This run uses the ASAP7 PDK with modified .lib files. The gates' delay, capacitance and power values were changed, so the results differ from those of the original ASAP7. The other PDK files (.lef, .gds, wire RC) are unchanged.

**src/rtl/cycle_meter_pkg.sv**
```systemverilog
// ============================================================================
// cycle_meter_pkg : shared state encoding, default sizes and pointer helper
// Revision 1.0
// ============================================================================
`default_nettype none

package cycle_meter_pkg;

   typedef enum logic [0:0] {
      ST_IDLE = 1'b0,
      ST_RUN  = 1'b1
   } state_t;

   localparam int DEF_CNT_W = 30;
   localparam int DEF_DEPTH = 4;

   // Smallest r with 2**r >= value; used for FIFO address width.
   function automatic int clog2(input int value);
      int r;
      r = 0;
      for (int i = 0; i < 31; i++) begin
         if ((1 << i) < value) begin
            r = i + 1;
         end
      end
      return r;
   endfunction

endpackage

`default_nettype wire

```
**src/rtl/cycle_meter_fifo.sv**
```systemverilog
// ============================================================================
// cycle_meter_fifo : show-ahead result FIFO with wrap-bit pointers
// Revision 1.0
// ============================================================================
`default_nettype none

module cycle_meter_fifo
   import cycle_meter_pkg::*;
#(
   parameter int WIDTH = DEF_CNT_W + 1,
   parameter int DEPTH = DEF_DEPTH
) (
   input  logic             clk,
   input  logic             rst,
   input  logic             i_clear,
   input  logic             i_push,
   input  logic [WIDTH-1:0] i_data,
   input  logic             i_pop,
   output logic [WIDTH-1:0] o_data,
   output logic             o_full,
   output logic             o_empty
);

   localparam int AW = clog2(DEPTH);

   logic [AW:0]      r_wr_ptr;
   logic [AW:0]      r_rd_ptr;
   logic [WIDTH-1:0] r_mem [DEPTH];

   logic w_full;
   logic w_empty;
   logic w_rd_en;
   logic w_wr_en;

   assign w_empty = (r_wr_ptr == r_rd_ptr);
   assign w_full  = (r_wr_ptr[AW-1:0] == r_rd_ptr[AW-1:0]) &&
                    (r_wr_ptr[AW] != r_rd_ptr[AW]);

   // A pop in the same cycle frees the slot a full-FIFO push needs.
   assign w_rd_en = i_pop  && !w_empty && !i_clear;
   assign w_wr_en = i_push && (!w_full || w_rd_en) && !i_clear;

   always_ff @(posedge clk or negedge rst) begin
      if (!rst) begin
         r_wr_ptr <= '0;
         r_rd_ptr <= '0;
      end else if (i_clear) begin
         r_wr_ptr <= '0;
         r_rd_ptr <= '0;
      end else begin
         if (w_wr_en) begin
            r_wr_ptr <= r_wr_ptr + 1'b1;
         end
         if (w_rd_en) begin
            r_rd_ptr <= r_rd_ptr + 1'b1;
         end
      end
   end

   always_ff @(posedge clk) begin
      if (w_wr_en) begin
         r_mem[r_wr_ptr[AW-1:0]] <= i_data;
      end
   end

   assign o_data  = w_empty ? '0 : r_mem[r_rd_ptr[AW-1:0]];
   assign o_full  = w_full;
   assign o_empty = w_empty;

endmodule

`default_nettype wire

```
**src/rtl/cycle_meter.sv**
```systemverilog
// ============================================================================
// cycle_meter : start-to-done latency counter feeding a valid/ready result FIFO
// Optional min/max tracking with macro CYCLE_METER_MINMAX_EN. Revision 1.0
// ============================================================================
`default_nettype none

module cycle_meter
   import cycle_meter_pkg::*;
#(
   parameter int CNT_W = DEF_CNT_W,
   parameter int DEPTH = DEF_DEPTH
) (
   input  logic             clk,
   input  logic             rst,
   input  logic             clear,
   input  logic             start,
   input  logic             done,
   output logic [CNT_W-1:0] res_data,
   output logic             res_sat,
   output logic             res_valid,
   input  logic             res_ready,
   output logic             busy,
   output logic             overflow
`ifdef CYCLE_METER_MINMAX_EN
   ,
   output logic [CNT_W-1:0] min_cycles,
   output logic [CNT_W-1:0] max_cycles
`endif
);

   localparam logic [CNT_W-1:0] C_CNT_MAX = '1;

   state_t           r_state;
   state_t           w_state_nxt;
   logic [CNT_W-1:0] r_cnt;
   logic [CNT_W-1:0] w_cnt_nxt;
   logic             r_overflow;

   logic             w_sat;
   logic             w_push;
   logic             w_pop;
   logic             w_full;
   logic             w_empty;
   logic             w_accept;
   logic [CNT_W:0]   w_head;

   assign w_sat    = (r_cnt == C_CNT_MAX);
   assign w_push   = (r_state == ST_RUN) && done && !clear;
   assign w_pop    = !w_empty && res_ready && !clear;
   assign w_accept = w_push && (!w_full || w_pop);

   always_ff @(posedge clk or negedge rst) begin
      if (!rst) begin
         r_state <= ST_IDLE;
         r_cnt   <= '0;
      end else begin
         r_state <= w_state_nxt;
         r_cnt   <= w_cnt_nxt;
      end
   end

   always_comb begin
      w_state_nxt = r_state;
      w_cnt_nxt   = r_cnt;
      if (clear) begin
         w_state_nxt = ST_IDLE;
         w_cnt_nxt   = '0;
      end else begin
         case (r_state)
            ST_IDLE: begin
               if (start) begin
                  w_state_nxt = ST_RUN;
                  w_cnt_nxt   = {{(CNT_W-1){1'b0}}, 1'b1};
               end
            end
            ST_RUN: begin
               if (done && start) begin
                  w_cnt_nxt = {{(CNT_W-1){1'b0}}, 1'b1};
               end else if (done) begin
                  w_state_nxt = ST_IDLE;
                  w_cnt_nxt   = '0;
               end else if (!w_sat) begin
                  w_cnt_nxt = r_cnt + 1'b1;
               end
            end
            default: begin
               w_state_nxt = ST_IDLE;
               w_cnt_nxt   = '0;
            end
         endcase
      end
   end

   always_ff @(posedge clk or negedge rst) begin
      if (!rst) begin
         r_overflow <= 1'b0;
      end else if (clear) begin
         r_overflow <= 1'b0;
      end else if (w_push && !w_accept) begin
         r_overflow <= 1'b1;
      end
   end

   cycle_meter_fifo #(
      .WIDTH (CNT_W + 1),
      .DEPTH (DEPTH)
   ) u_fifo (
      .clk     (clk),
      .rst     (rst),
      .i_clear (clear),
      .i_push  (w_push),
      .i_data  ({w_sat, r_cnt}),
      .i_pop   (w_pop),
      .o_data  (w_head),
      .o_full  (w_full),
      .o_empty (w_empty)
   );

   assign res_sat   = w_head[CNT_W];
   assign res_data  = w_head[CNT_W-1:0];
   assign res_valid = !w_empty;
   assign busy      = (r_state == ST_RUN);
   assign overflow  = r_overflow;

`ifdef CYCLE_METER_MINMAX_EN
   logic [CNT_W-1:0] r_min;
   logic [CNT_W-1:0] r_max;

   // Only results that actually enter the FIFO are tracked.
   always_ff @(posedge clk or negedge rst) begin
      if (!rst) begin
         r_min <= '1;
         r_max <= '0;
      end else if (clear) begin
         r_min <= '1;
         r_max <= '0;
      end else if (w_accept) begin
         if (r_cnt < r_min) begin
            r_min <= r_cnt;
         end
         if (r_cnt > r_max) begin
            r_max <= r_cnt;
         end
      end
   end

   assign min_cycles = r_min;
   assign max_cycles = r_max;
`endif

endmodule

`default_nettype wire

```
**config.mk**
```make
export PLATFORM = asap7
export DESIGN_NAME = cycle_meter
export DESIGN_NICKNAME = d
export VERILOG_FILES = /design/src/rtl/cycle_meter_pkg.sv /design/src/rtl/cycle_meter_fifo.sv /design/src/rtl/cycle_meter.sv
export SDC_FILE = /design/constraint.sdc
export NUM_CORES = 1
export LEC_CHECK = 0
export BC_NLDM_LIB_FILES = /design/modified/asap7sc7p5t_AO_RVT_FF_nldm_211120.lib /design/modified/asap7sc7p5t_INVBUF_RVT_FF_nldm_220122.lib /design/modified/asap7sc7p5t_OA_RVT_FF_nldm_211120.lib /design/modified/asap7sc7p5t_SIMPLE_RVT_FF_nldm_211120.lib /design/modified/asap7sc7p5t_SEQ_RVT_FF_nldm_220123.lib
export BUFFER_PORTS_ARGS = -buffer_cell BUFx2_ASAP7_75t_R
export CORE_ASPECT_RATIO = 0.7
export CORE_UTILIZATION = 35
export CORNER = BC
export CTS_BUF_LIST = BUFx4_ASAP7_75t_R BUFx8_ASAP7_75t_R
export DETAILED_ROUTE_END_ITERATION = 8
export GPL_TIMING_DRIVEN = 0
export PLACE_DENSITY = 0.64
export SLEW_MARGIN = 30
export SYNTH_ARGS = -nofsm -noshare
export SYNTH_HDL_FRONTEND = slang
export SYNTH_HIERARCHICAL = 1
export SYNTH_MINIMUM_KEEP_SIZE = 0
export SYNTH_SLANG_ARGS = --single-unit
export TNS_END_PERCENT = 30
```
**constraint.sdc**
```tcl
# times in ps, capacitances in fF
create_clock -name clk -period 520 [get_ports clk]
set_input_delay 26 -clock clk [delete_from_list [all_inputs] [get_ports clk]]
set_output_delay 26 -clock clk [all_outputs]
set_load 2 [all_outputs]
```
**asap7_excerpts/config.mk**
```make
# Some lines of asap7/config.mk
# A value set with ?= is a default, which the design's own settings replace.
export DONT_USE_CELLS          = *x1p*_ASAP7* *xp*_ASAP7*
export DONT_USE_CELLS          += SDF* ICG*
export IO_PLACER_H             ?= M4
export IO_PLACER_V             ?= M5
export PLACE_DENSITY ?= 0.60
export MIN_ROUTING_LAYER       ?= M2
export MIN_CLK_ROUTING_LAYER   ?= M4
export MAX_ROUTING_LAYER       ?= M7
```
**asap7_excerpts/tech.lef**
```lef
# Some lines of asap7/lef/asap7_tech_1x_201209.lef
LAYER M2
  TYPE ROUTING ;
  DIRECTION HORIZONTAL ;
  WIDTH 0.018 ;
  PITCH 0.045 0.036 ;
END M2
LAYER M3
  TYPE ROUTING ;
  DIRECTION VERTICAL ;
  PITCH 0.036 ;
  WIDTH 0.018 ;
END M3
LAYER M4
  TYPE ROUTING ;
  DIRECTION HORIZONTAL ;
  PITCH 0.048 ;
  WIDTH 0.024 ;
END M4
LAYER M5
  TYPE ROUTING ;
  DIRECTION VERTICAL ;
  PITCH 0.048 ;
  WIDTH 0.024 ;
END M5
LAYER M6
  TYPE ROUTING ;
  DIRECTION HORIZONTAL ;
  PITCH 0.064 ;
  WIDTH 0.032 ;
END M6
LAYER M7
  TYPE ROUTING ;
  DIRECTION VERTICAL ;
  PITCH 0.064 ;
  WIDTH 0.032 ;
  TYPE ROUTING ;
  DIRECTION VERTICAL ;
END M7
# Some lines of asap7/lef/asap7sc7p5t_28_R_1x_220121a.lef
SITE asap7sc7p5t
  CLASS CORE ;
  SIZE 0.054 BY 0.270 ;
END asap7sc7p5t
```
**asap7_excerpts/setRC.tcl**
```tcl
# Some lines of asap7/setRC.tcl
# kohm/um and fF/um, for estimates until the routed wires are extracted.
set_layer_rc -layer M2 -resistance 4.62311E-02 -capacitance 1.84542E-01
set_layer_rc -layer M3 -resistance 3.63251E-02 -capacitance 1.53955E-01
set_layer_rc -layer M4 -resistance 2.03083E-02 -capacitance 1.89434E-01
set_layer_rc -layer M5 -resistance 1.93005E-02 -capacitance 1.71593E-01
set_layer_rc -layer M6 -resistance 1.18619E-02 -capacitance 1.76146E-01
set_layer_rc -layer M7 -resistance 1.25311E-02 -capacitance 1.47030E-01
set_wire_rc -signal -resistance 3.23151E-02 -capacitance 1.73323E-01
set_wire_rc -clock -resistance 5.13971E-02 -capacitance 1.44549E-01
```
**asap7_excerpts/modified/cells.lib**
```liberty
/* modified .lib (not the original values) */
/* Excerpt of the modified library that the flow read. It holds, for a selection of cell families,
   the type with the most total area after synthesis. It also covers part of the worst setup path
   after synthesis. Delay tables are given for some arcs of that path, cut to the rows and columns
   near its slews and loads. Where several tables fit an arc's edges, the slowest sets its delay;
   tables that set no delay on this path are left out. The other tables are samples, cut to their
   first index points. All files have the units and conditions of the first. Other cells, attributes
   and tables are omitted. */
/* /design/modified/asap7sc7p5t_AO_RVT_FF_nldm_211120.lib (modified) */
library (asap7sc7p5t_AO_RVT_FF_nldm_211120) {
  delay_model : table_lookup;
  capacitive_load_unit (1,ff);
  leakage_power_unit : "1pW";
  time_unit : "1ps";
  voltage_unit : "1V";
  nom_voltage : 0.77;
  lu_table_template (delay_template_7x7_x1) {
    variable_1 : input_net_transition;
    variable_2 : total_output_net_capacitance;
  }
  cell (AO21x1_ASAP7_75t_R) {
    area : 0.08748;
    leakage_power () {
      value : 59.871;
    }
    pin (Y) {
      direction : output;
      function : "(A1 * A2) + (B)";
    }
    pin (A1) {
      direction : input;
      capacitance : 0.849411;
    }
    pin (A2) {
      direction : input;
      capacitance : 0.868817;
    }
    pin (B) {
      direction : input;
      capacitance : 0.869214;
    }
  }
  cell (AO21x2_ASAP7_75t_R) {
    area : 0.10206;
    pin (Y) {
      direction : output;
      function : "(A1 * A2) + (B)";
      timing () {
        related_pin : "A2";
        timing_sense : positive_unate;
        timing_type : combinational;
        cell_rise (delay_template_7x7_x1) {
          index_1 ("20, 40");
          index_2 ("1.44, 2.88, 5.76");
          values ( \
            "18.0272, 20.3962, 24.4936", \
            "21.5649, 23.9719, 28.1572" \
          );
        }
      }
    }
    pin (A1) {
      direction : input;
      capacitance : 0.8489;
    }
    pin (A2) {
      direction : input;
      capacitance : 0.870714;
    }
    pin (B) {
      direction : input;
      capacitance : 0.871061;
    }
  }
}
/* /design/modified/asap7sc7p5t_INVBUF_RVT_FF_nldm_220122.lib (modified) */
library (asap7sc7p5t_INVBUF_RVT_FF_nldm_211120) {
  lu_table_template (delay_template_7x7_x1) {
    variable_1 : input_net_transition;
    variable_2 : total_output_net_capacitance;
  }
  cell (BUFx2_ASAP7_75t_R) {
    area : 0.0729;
    leakage_power () {
      value : 100.895;
    }
    pin (Y) {
      direction : output;
      function : "A";
    }
    pin (A) {
      direction : input;
      capacitance : 0.582812;
    }
  }
  cell (BUFx6f_ASAP7_75t_R) {
    area : 0.1458;
    pin (Y) {
      direction : output;
      function : "A";
      timing () {
        related_pin : "A";
        timing_sense : positive_unate;
        timing_type : combinational;
        cell_fall (delay_template_7x7_x1) {
          index_1 ("5, 10, 20");
          index_2 ("5.76, 11.52");
          values ( \
            "18.3443, 22.1265", \
            "20.6781, 24.4881", \
            "24.9569, 28.6971" \
          );
        }
      }
    }
    pin (A) {
      direction : input;
      capacitance : 1.34649;
    }
  }
  cell (INVx1_ASAP7_75t_R) {
    area : 0.04374;
    leakage_power () {
      value : 43.3795;
    }
    pin (Y) {
      direction : output;
      function : "!A";
      timing () {
        related_pin : "A";
        timing_sense : negative_unate;
        timing_type : combinational;
        cell_fall (delay_template_7x7_x1) {
          index_1 ("10, 20, 40");
          index_2 ("1.44, 2.88, 5.76, 11.52");
          values ( \
            "9.20658, 13.1889, 20.8505, 36.2566", \
            "11.7858, 16.6563, 24.6491, 39.9451", \
            "15.0994, 21.6854, 31.6099, 47.452" \
          );
        }
      }
    }
    pin (A) {
      direction : input;
      capacitance : 0.854645;
    }
  }
}
/* /design/modified/asap7sc7p5t_OA_RVT_FF_nldm_211120.lib (modified) */
library (asap7sc7p5t_OA_RVT_FF_nldm_211120) {
  lu_table_template (delay_template_7x7_x1) {
    variable_1 : input_net_transition;
    variable_2 : total_output_net_capacitance;
  }
  power_lut_template (power_template_7x7_x1) {
    variable_1 : input_transition_time;
    variable_2 : total_output_net_capacitance;
  }
  cell (OA211x2_ASAP7_75t_R) {
    area : 0.11664;
    leakage_power () {
      value : 116.462;
    }
    pin (Y) {
      direction : output;
      function : "(A1 * B * C) + (A2 * B * C)";
      timing () {
        related_pin : "A1";
        timing_sense : positive_unate;
        timing_type : combinational;
        cell_rise (delay_template_7x7_x1) {
          index_1 ("5, 10");
          index_2 ("1.44, 2.88, 5.76");
          values ( \
            "22.65, 26.0249, 31.5989", \
            "24.3111, 27.574, 33.1748" \
          );
        }
      }
      internal_power () {
        related_pin : "C";
        when : "(!A1 * A2 * B)";
        rise_power (power_template_7x7_x1) {
          index_1 ("5, 10");
          index_2 ("1.44, 2.88, 5.76");
          values ( \
            "0.253965, 0.260604, 0.270822", \
            "0.251609, 0.258024, 0.268331" \
          );
        }
      }
    }
    pin (A1) {
      direction : input;
      capacitance : 0.606106;
    }
    pin (A2) {
      direction : input;
      capacitance : 0.638869;
    }
    pin (B) {
      direction : input;
      capacitance : 0.489459;
    }
    pin (C) {
      direction : input;
      capacitance : 0.500932;
    }
  }
}
/* /design/modified/asap7sc7p5t_SIMPLE_RVT_FF_nldm_211120.lib (modified) */
library (asap7sc7p5t_SIMPLE_RVT_FF_nldm_250407) {
  lu_table_template (delay_template_7x7) {
    variable_1 : input_net_transition;
    variable_2 : total_output_net_capacitance;
  }
  power_lut_template (power_template_7x7) {
    variable_1 : input_transition_time;
    variable_2 : total_output_net_capacitance;
  }
  cell (AND3x1_ASAP7_75t_R) {
    area : 0.08748;
    cell_leakage_power : 95.4338;
    leakage_power () {
      value : 95.4338;
    }
    pin (Y) {
      direction : output;
      function : "(A * B * C)";
      timing () {
        related_pin : "B";
        timing_sense : positive_unate;
        timing_type : combinational;
        cell_fall (delay_template_7x7) {
          index_1 ("20, 40");
          index_2 ("2.88, 5.76, 11.52");
          values ( \
            "20.4876, 27.1849, 40.3993", \
            "24.2348, 30.9964, 44.2429" \
          );
        }
      }
      internal_power () {
        related_pin : "C";
        rise_power (power_template_7x7) {
          index_1 ("5, 10");
          index_2 ("0.72, 1.44");
          values ( \
            "0.278836, 0.286408", \
            "0.270614, 0.278105" \
          );
        }
      }
    }
    pin (A) {
      direction : input;
      capacitance : 0.888518;
    }
    pin (B) {
      direction : input;
      capacitance : 0.832928;
    }
    pin (C) {
      direction : input;
      capacitance : 0.877767;
    }
  }
  cell (NAND2x1_ASAP7_75t_R) {
    area : 0.08748;
    cell_leakage_power : 52.5764;
    leakage_power () {
      value : 52.5764;
    }
    pin (Y) {
      direction : output;
      function : "(!A) + (!B)";
      timing () {
        related_pin : "A";
        timing_sense : negative_unate;
        timing_type : combinational;
        cell_rise (delay_template_7x7) {
          index_1 ("10, 20");
          index_2 ("1.44, 2.88, 5.76, 11.52");
          values ( \
            "15.7433, 21.151, 31.7411, 52.7232", \
            "20.2734, 25.8943, 36.5036, 57.5428" \
          );
        }
      }
    }
    pin (A) {
      direction : input;
      capacitance : 0.971082;
    }
    pin (B) {
      direction : input;
      capacitance : 0.972495;
    }
  }
  cell (NOR3x1_ASAP7_75t_R) {
    area : 0.16038;
    cell_leakage_power : 36.365;
    leakage_power () {
      value : 36.365;
    }
    pin (Y) {
      direction : output;
      function : "(!A * !B * !C)";
      timing () {
        related_pin : "A";
        timing_sense : negative_unate;
        timing_type : combinational;
        cell_rise (delay_template_7x7) {
          index_1 ("5, 10");
          index_2 ("0.72, 1.44, 2.88");
          values ( \
            "7.59696, 9.93433, 14.4278", \
            "9.13988, 11.5086, 16.0147" \
          );
        }
      }
    }
    pin (A) {
      direction : input;
      capacitance : 1.5644;
    }
    pin (B) {
      direction : input;
      capacitance : 1.52217;
    }
    pin (C) {
      direction : input;
      capacitance : 1.47935;
    }
  }
  cell (OR4x1_ASAP7_75t_R) {
    area : 0.10206;
    cell_leakage_power : 104.484;
    leakage_power () {
      value : 104.484;
    }
    pin (Y) {
      direction : output;
      function : "(A) + (B) + (C) + (D)";
      timing () {
        related_pin : "A";
        timing_sense : positive_unate;
        timing_type : combinational;
        cell_fall (delay_template_7x7) {
          index_1 ("10, 20, 40");
          index_2 ("0.72, 1.44, 2.88");
          values ( \
            "27.9814, 31.5223, 37.3017", \
            "31.3082, 34.8319, 40.6054", \
            "37.3074, 40.9553, 46.8326" \
          );
        }
      }
    }
    pin (A) {
      direction : input;
      capacitance : 0.643791;
    }
    pin (B) {
      direction : input;
      capacitance : 0.601372;
    }
    pin (C) {
      direction : input;
      capacitance : 0.600087;
    }
    pin (D) {
      direction : input;
      capacitance : 0.617834;
    }
  }
  cell (TIEHIx1_ASAP7_75t_R) {
    area : 0.04374;
    cell_leakage_power : 0.735119;
    leakage_power () {
      value : 0.735119;
    }
    pin (H) {
      direction : output;
      function : "1";
    }
  }
  cell (XNOR2x2_ASAP7_75t_R) {
    area : 0.16038;
    cell_leakage_power : 143.559;
    leakage_power () {
      value : 143.559;
    }
    pin (Y) {
      direction : output;
      function : "(A * B) + (!A * !B)";
    }
    pin (A) {
      direction : input;
      capacitance : 1.08224;
    }
    pin (B) {
      direction : input;
      capacitance : 1.01434;
    }
  }
  cell (XOR2x2_ASAP7_75t_R) {
    area : 0.16038;
    pin (Y) {
      direction : output;
      function : "(A * !B) + (!A * B)";
      timing () {
        related_pin : "A";
        timing_sense : positive_unate;
        timing_type : combinational;
        when : "!B";
        cell_fall (delay_template_7x7) {
          index_1 ("20, 40, 80, 160");
          index_2 ("1.44, 2.88, 5.76");
          values ( \
            "23.4707, 26.0325, 30.2648", \
            "28.8609, 31.5017, 35.8033", \
            "36.4853, 39.239, 43.6695", \
            "47.3014, 50.3441, 55.0196" \
          );
        }
      }
    }
    pin (A) {
      direction : input;
      capacitance : 0.995826;
    }
    pin (B) {
      direction : input;
      capacitance : 1.08174;
    }
  }
}
/* /design/modified/asap7sc7p5t_SEQ_RVT_FF_nldm_220123.lib (modified) */
library (asap7sc7p5t_SEQ_RVT_FF_nldm_220123) {
  lu_table_template (delay_template_7x7) {
    variable_1 : input_net_transition;
    variable_2 : total_output_net_capacitance;
  }
  power_lut_template (passive_power_template_7x1) {
    variable_1 : input_transition_time;
  }
  cell (DFFASRHQNx1_ASAP7_75t_R) {
    area : 0.37908;
    pin (QN) {
      direction : output;
      function : "IQN";
      timing () {
        related_pin : "CLK";
        timing_sense : non_unate;
        timing_type : rising_edge;
        cell_fall (delay_template_7x7) {
          index_1 ("5, 10");
          index_2 ("2.88, 5.76");
          values ( \
            "76.6808, 92.4794", \
            "79.203, 94.9968" \
          );
        }
      }
    }
    pin (CLK) {
      direction : input;
      capacitance : 0.523278;
    }
    pin (D) {
      direction : input;
      capacitance : 0.648366;
    }
    pin (RESETN) {
      direction : input;
      capacitance : 0.835025;
    }
    pin (SETN) {
      direction : input;
      capacitance : 1.21104;
    }
    ff (IQN,IQNN) {
      clear : "!SETN";
      clocked_on : "CLK";
      next_state : "!D";
      preset : "!RESETN";
    }
  }
  cell (DFFHQNx1_ASAP7_75t_R) {
    area : 0.2916;
    leakage_power () {
      value : 120.558;
    }
    pin (QN) {
      direction : output;
      function : "IQN";
    }
    pin (CLK) {
      direction : input;
      capacitance : 0.54289;
      internal_power () {
        when : "(!D * !QN)";
        fall_power (passive_power_template_7x1) {
          index_1 ("5, 10, 20");
          values ( \
            "0.70074, 0.695084, 0.69005" \
          );
        }
      }
    }
    pin (D) {
      direction : input;
      capacitance : 0.646204;
    }
    ff (IQN,IQNN) {
      clocked_on : "CLK";
      next_state : "!D";
    }
  }
}
```
The following results are with the modified .lib, not the original.
## Cells and area after synthesis, for the excerpt's cell types

Cells by type:

| cell | count | total area (um^2) |
|---|---|---|
| DFFHQNx1 | 124 | 36.158 |
| DFFASRHQNx1 | 38 | 14.405 |
| AND3x1 | 134 | 11.722 |
| OA211x2 | 73 | 8.515 |
| AO21x1 | 86 | 7.523 |
| INVx1 | 169 | 7.392 |
| NAND2x1 | 75 | 6.561 |
| AO21x2 | 53 | 5.409 |
| BUFx2 | 49 | 3.572 |
| BUFx6f | 16 | 2.333 |
| OR4x1 | 19 | 1.939 |
| NOR3x1 | 7 | 1.123 |
| XNOR2x2 | 3 | 0.481 |
| XOR2x2 | 3 | 0.481 |
| TIEHIx1 | 2 | 0.087 |
| other types (28) | 174 | 18.983 |
| total | 1,025 | 126.686 |

## Cell delays on the worst setup path before layout

OpenSTA, ideal clock, no wires.

- Kind: flip-flop to flip-flop
- Clock arrival at the launching flip-flop: 0.0 ps

Arc by arc:

| cell | pins | edge in and out | slew at the input (ps) | output load (fF) | arc delay (ps) | arrival at the output (ps) |
|---|---|---|---|---|---|---|
| DFFASRHQNx1 | CLK->QN | rise->fall | 0.0 | 4.58 | 83.5 | 83.5 |
| XOR2x2 | A->Y | fall->fall | 57.2 | 1.25 | 31.8 | 115.3 |
| OR3x1 | C->Y | fall->fall | 9.5 | 1.16 | 27.2 | 142.5 |
| BUFx2 | A->Y | fall->fall | 13.2 | 7.75 | 33.7 | 176.2 |
| INVx1 | A->Y | fall->rise | 30.5 | 0.85 | 12.6 | 188.8 |
| INVx1 | A->Y | rise->fall | 15.0 | 3.76 | 17.3 | 206.1 |
| AND3x1 | B->Y | fall->fall | 24.5 | 3.99 | 23.9 | 230.0 |
| OR4x1 | A->Y | fall->fall | 21.6 | 1.34 | 34.8 | 264.9 |
| BUFx6f | A->Y | fall->fall | 16.3 | 10.79 | 26.7 | 291.5 |
| NAND2x1 | A->Y | fall->rise | 17.6 | 4.17 | 29.5 | 321.0 |
| BUFx4f | A->Y | rise->rise | 42.8 | 8.71 | 34.3 | 355.4 |
| AO21x2 | A2->Y | rise->rise | 23.4 | 0.65 | 17.3 | 372.7 |

- Data arrival time: 372.7 ps
- Data required time: 495.4 ps
- Slack: 122.7 ps

The following results are with the modified .lib, not the original.
==> metrics <==
outcome finished, final reports clean; Worst Hold Class input pin to register; Synth Area per Inst 0.1236 sq um; crit path kind register to register; most common cell after layout, fill and taps aside INVx1; hold path depth 4; Hold Path Origin clear; final wirelength 3193 microns; Vert. Die Dim 17.92 microns; Root Buffer BUFx8; endpoint type of the worst setup path register; worst rel slew slack 0.4049; R2R depth 12; Clock Path Buffers 2; Mapped Area 126.7 sq um; setup tns final 0 ps; Final Cell Area 139.6 sq um; Die Area 443.2 sq um; largest net degree at the start of global routing 39; total of max-cap violations 0; Remaining DRCs 0; CP Max Fanout 10; worst reg2reg path endpoint u_fifo/r_wr_ptr[2]; hpwl dp 2291 microns; # diodes 0; worst reg2reg startpoint u_fifo/r_rd_ptr[0]; async set-reset flop share out of synthesis 0.2346; Routed Antenna Nets 0; CTS tree done; VDD IR-drop max 2.317 mV; post_cts resized 0; Wirelength per Cell 2.542 microns; Placed Area 134.5 sq um; Netlist cell types 43; 1st-pass router iterations 4; worst hold endpoint u_fifo/r_wr_ptr[1]; number of global-route vias before repair 8431; via count 9659; Peak Freq 2.240 GHz; Hold Buf Count CTS 10; first-pass GRT wire length 4726 microns; Final nets 1135; Initial Utilization 0.3567; GR Util All Layers 0.08643; Arr. time, crit path 498 ps; RSZ-0062 raised after global routing false; post-synthesis cell count 1025; Final Max Tran Viols 0; clock sinks 162; grt ovf 0; Layout area overhead 10.22%; share of layout cells above drive strength 1 0.3254; Clk Latency, worst-skew pair 71 ps; register area share after synthesis 0.3991; fin crit share 0.8585; post-layout min period 446.4 ps; Reg2Reg Setup Slack 74 ps; die width 24.74 microns; CP required 571 ps; num ports 40; drt first-iter violations 270; hold_ws 2.668 ps; leakage power 96.64 nW; core area 355.2 sq um; via/cell ratio 7.690; Yosys reg bits 162; Post CTS Setup Buffer Count 0; Hold Vio Cnt, Final 0; Main synth FF type DFFHQNx1; commonest cells after routing, fill and taps aside 169 x INVx1, 134 x AND3x1, 124 x DFFHQNx1; H-tree levels 4; CTS Buf Count 17; final setup fails 0; Setup Skew 6.122 ps; YS warnings 33; IO buf count 39; Worst-Margin Slew 190.4 ps; Placer Congestion 0.5910; Std-Cell Rows 58; clock slew at reported path FFs 21 ps; CP Launch Type register; pwr/cell area 6376 nW/um^2
[metal layers]
layer | part of all wire | vias to the layer above | routed length, microns | GRT usage
M1 | - | 3641 | - | -
M2 | 0.43 | 5259 | 1361 | 0.2221
M3 | 0.43 | 687 | 1364 | 0.1537
M4 | 0.13 | 70 | 418 | 0.03458
M5 | 0.015 | 2 | 47 | 0.01471
M6 | 0.00031 | 0 | 1 | 0
M7 | 0 | - | 0 | 0
[flip-flops by register name, summed over array words and instances (netlist names)]
signal / count
u_fifo/r_mem: 124
r_cnt: 30
u_fifo/r_rd_ptr: 3
u_fifo/r_wr_ptr: 3
busy: 1
overflow: 1
[Yosys cell counts, types with 5 or more instances]
library cell	number	area share
AOI22x1	5	0.0058
OR5x1	7	0.0064
AND4x1	5	0.0040
OAI21x1	12	0.011
OA21x2	35	0.028
DFFHQNx1	124	0.29
AO21x2	53	0.043
OR3x2	7	0.0056
AND5x1	7	0.0064
NOR2x1	6	0.0041
BUFx3	10	0.0069
BUFx6f	16	0.018
OR4x1	19	0.015
NOR3x1	7	0.0089
OR3x1	21	0.015
INVx1	169	0.058
AND3x1	134	0.093
BUFx4f	9	0.0083
NAND2x1	75	0.052
OA211x2	73	0.067
AOI21x1	7	0.0064
AO21x1	86	0.059
DFFASRHQNx1	38	0.11
OR2x2	9	0.0062
AND2x2	10	0.0069
BUFx2	49	0.028
[power breakdown]
part | switching (mW) | leakage, nW | internal, mW
Combinational | 0.0587 | 72.8 | 0.0341
Clock | 0.189 | 4.40 | 0.196
Sequential | 0.00354 | 19.4 | 0.408
[critical path: stages (launching register included)]
cell         delay (ps)
DFFASRHQNx1         103
XOR2x2               37
OR3x1                28
BUFx2                37
INVx1                16
INVx1                17
AND3x1               27
OR4x1                38
BUFx6f               27
BUFx12f              25
BUFx6f               25
AO32x1               24
AOI21x1              10
[per-stage QoR]
stage	cells	power [mW]	worst slack, ps	utilization
after floorplan	1061	0.5008	122.7	-
after global placement	1216	0.5173	78.21	0.3787
after detailed placement	1216	0.5177	79.00	0.3787
after CTS	1256	0.8914	80.06	0.3931
after global routing	1256	0.9081	61.18	0.3931
final	1256	0.8903	73.57	0.3931
[cell type report]
type	instances	area, sq um
Tie cell	38	1.662
Fill cell	1733	215.5
Inverter	170	7.450
Multi-Input combinational cell	604	60.13
Tap cell	116	3.383
Clock buffer	23	3.805
Timing Repair Buffer	49	3.572
Sequential cell	162	50.56
Clock inverter	7	0.6124
Buffer	87	8.456
[logic make-up after synthesis]
| group | after synthesis | synth area share |
|---|---|---|
| xor+xnor | 6 | 0.007596 |
| simple gates | 314 | 0.2302 |
| other cells | 2 | 0.0006905 |
| flops | 162 | 0.3991 |
| compound gates | 284 | 0.2369 |
| buf+inv | 257 | 0.1256 |
[how the worst max path moves through the flow]
stage / from / endpoint / slack, ps / cells after the start
6_report: u_fifo/r_rd_ptr[0] / u_fifo/r_wr_ptr[2] / 74 / 12
2_1_floorplan: u_fifo/r_rd_ptr[0] / u_fifo/r_mem[0][13] / 123 / 11
5_1_grt: u_fifo/r_rd_ptr[0] / u_fifo/r_mem[2][14] / 61 / 11
3_3_place_gp: u_fifo/r_rd_ptr[0] / u_fifo/r_mem[2][24] / 78 / 11
3_5_place_dp: u_fifo/r_rd_ptr[0] / u_fifo/r_mem[0][21] / 79 / 11
4_1_cts: u_fifo/r_rd_ptr[0] / u_fifo/r_mem[0][21] / 80 / 11
No activity file was read; power rests on OpenSTA's default activity.
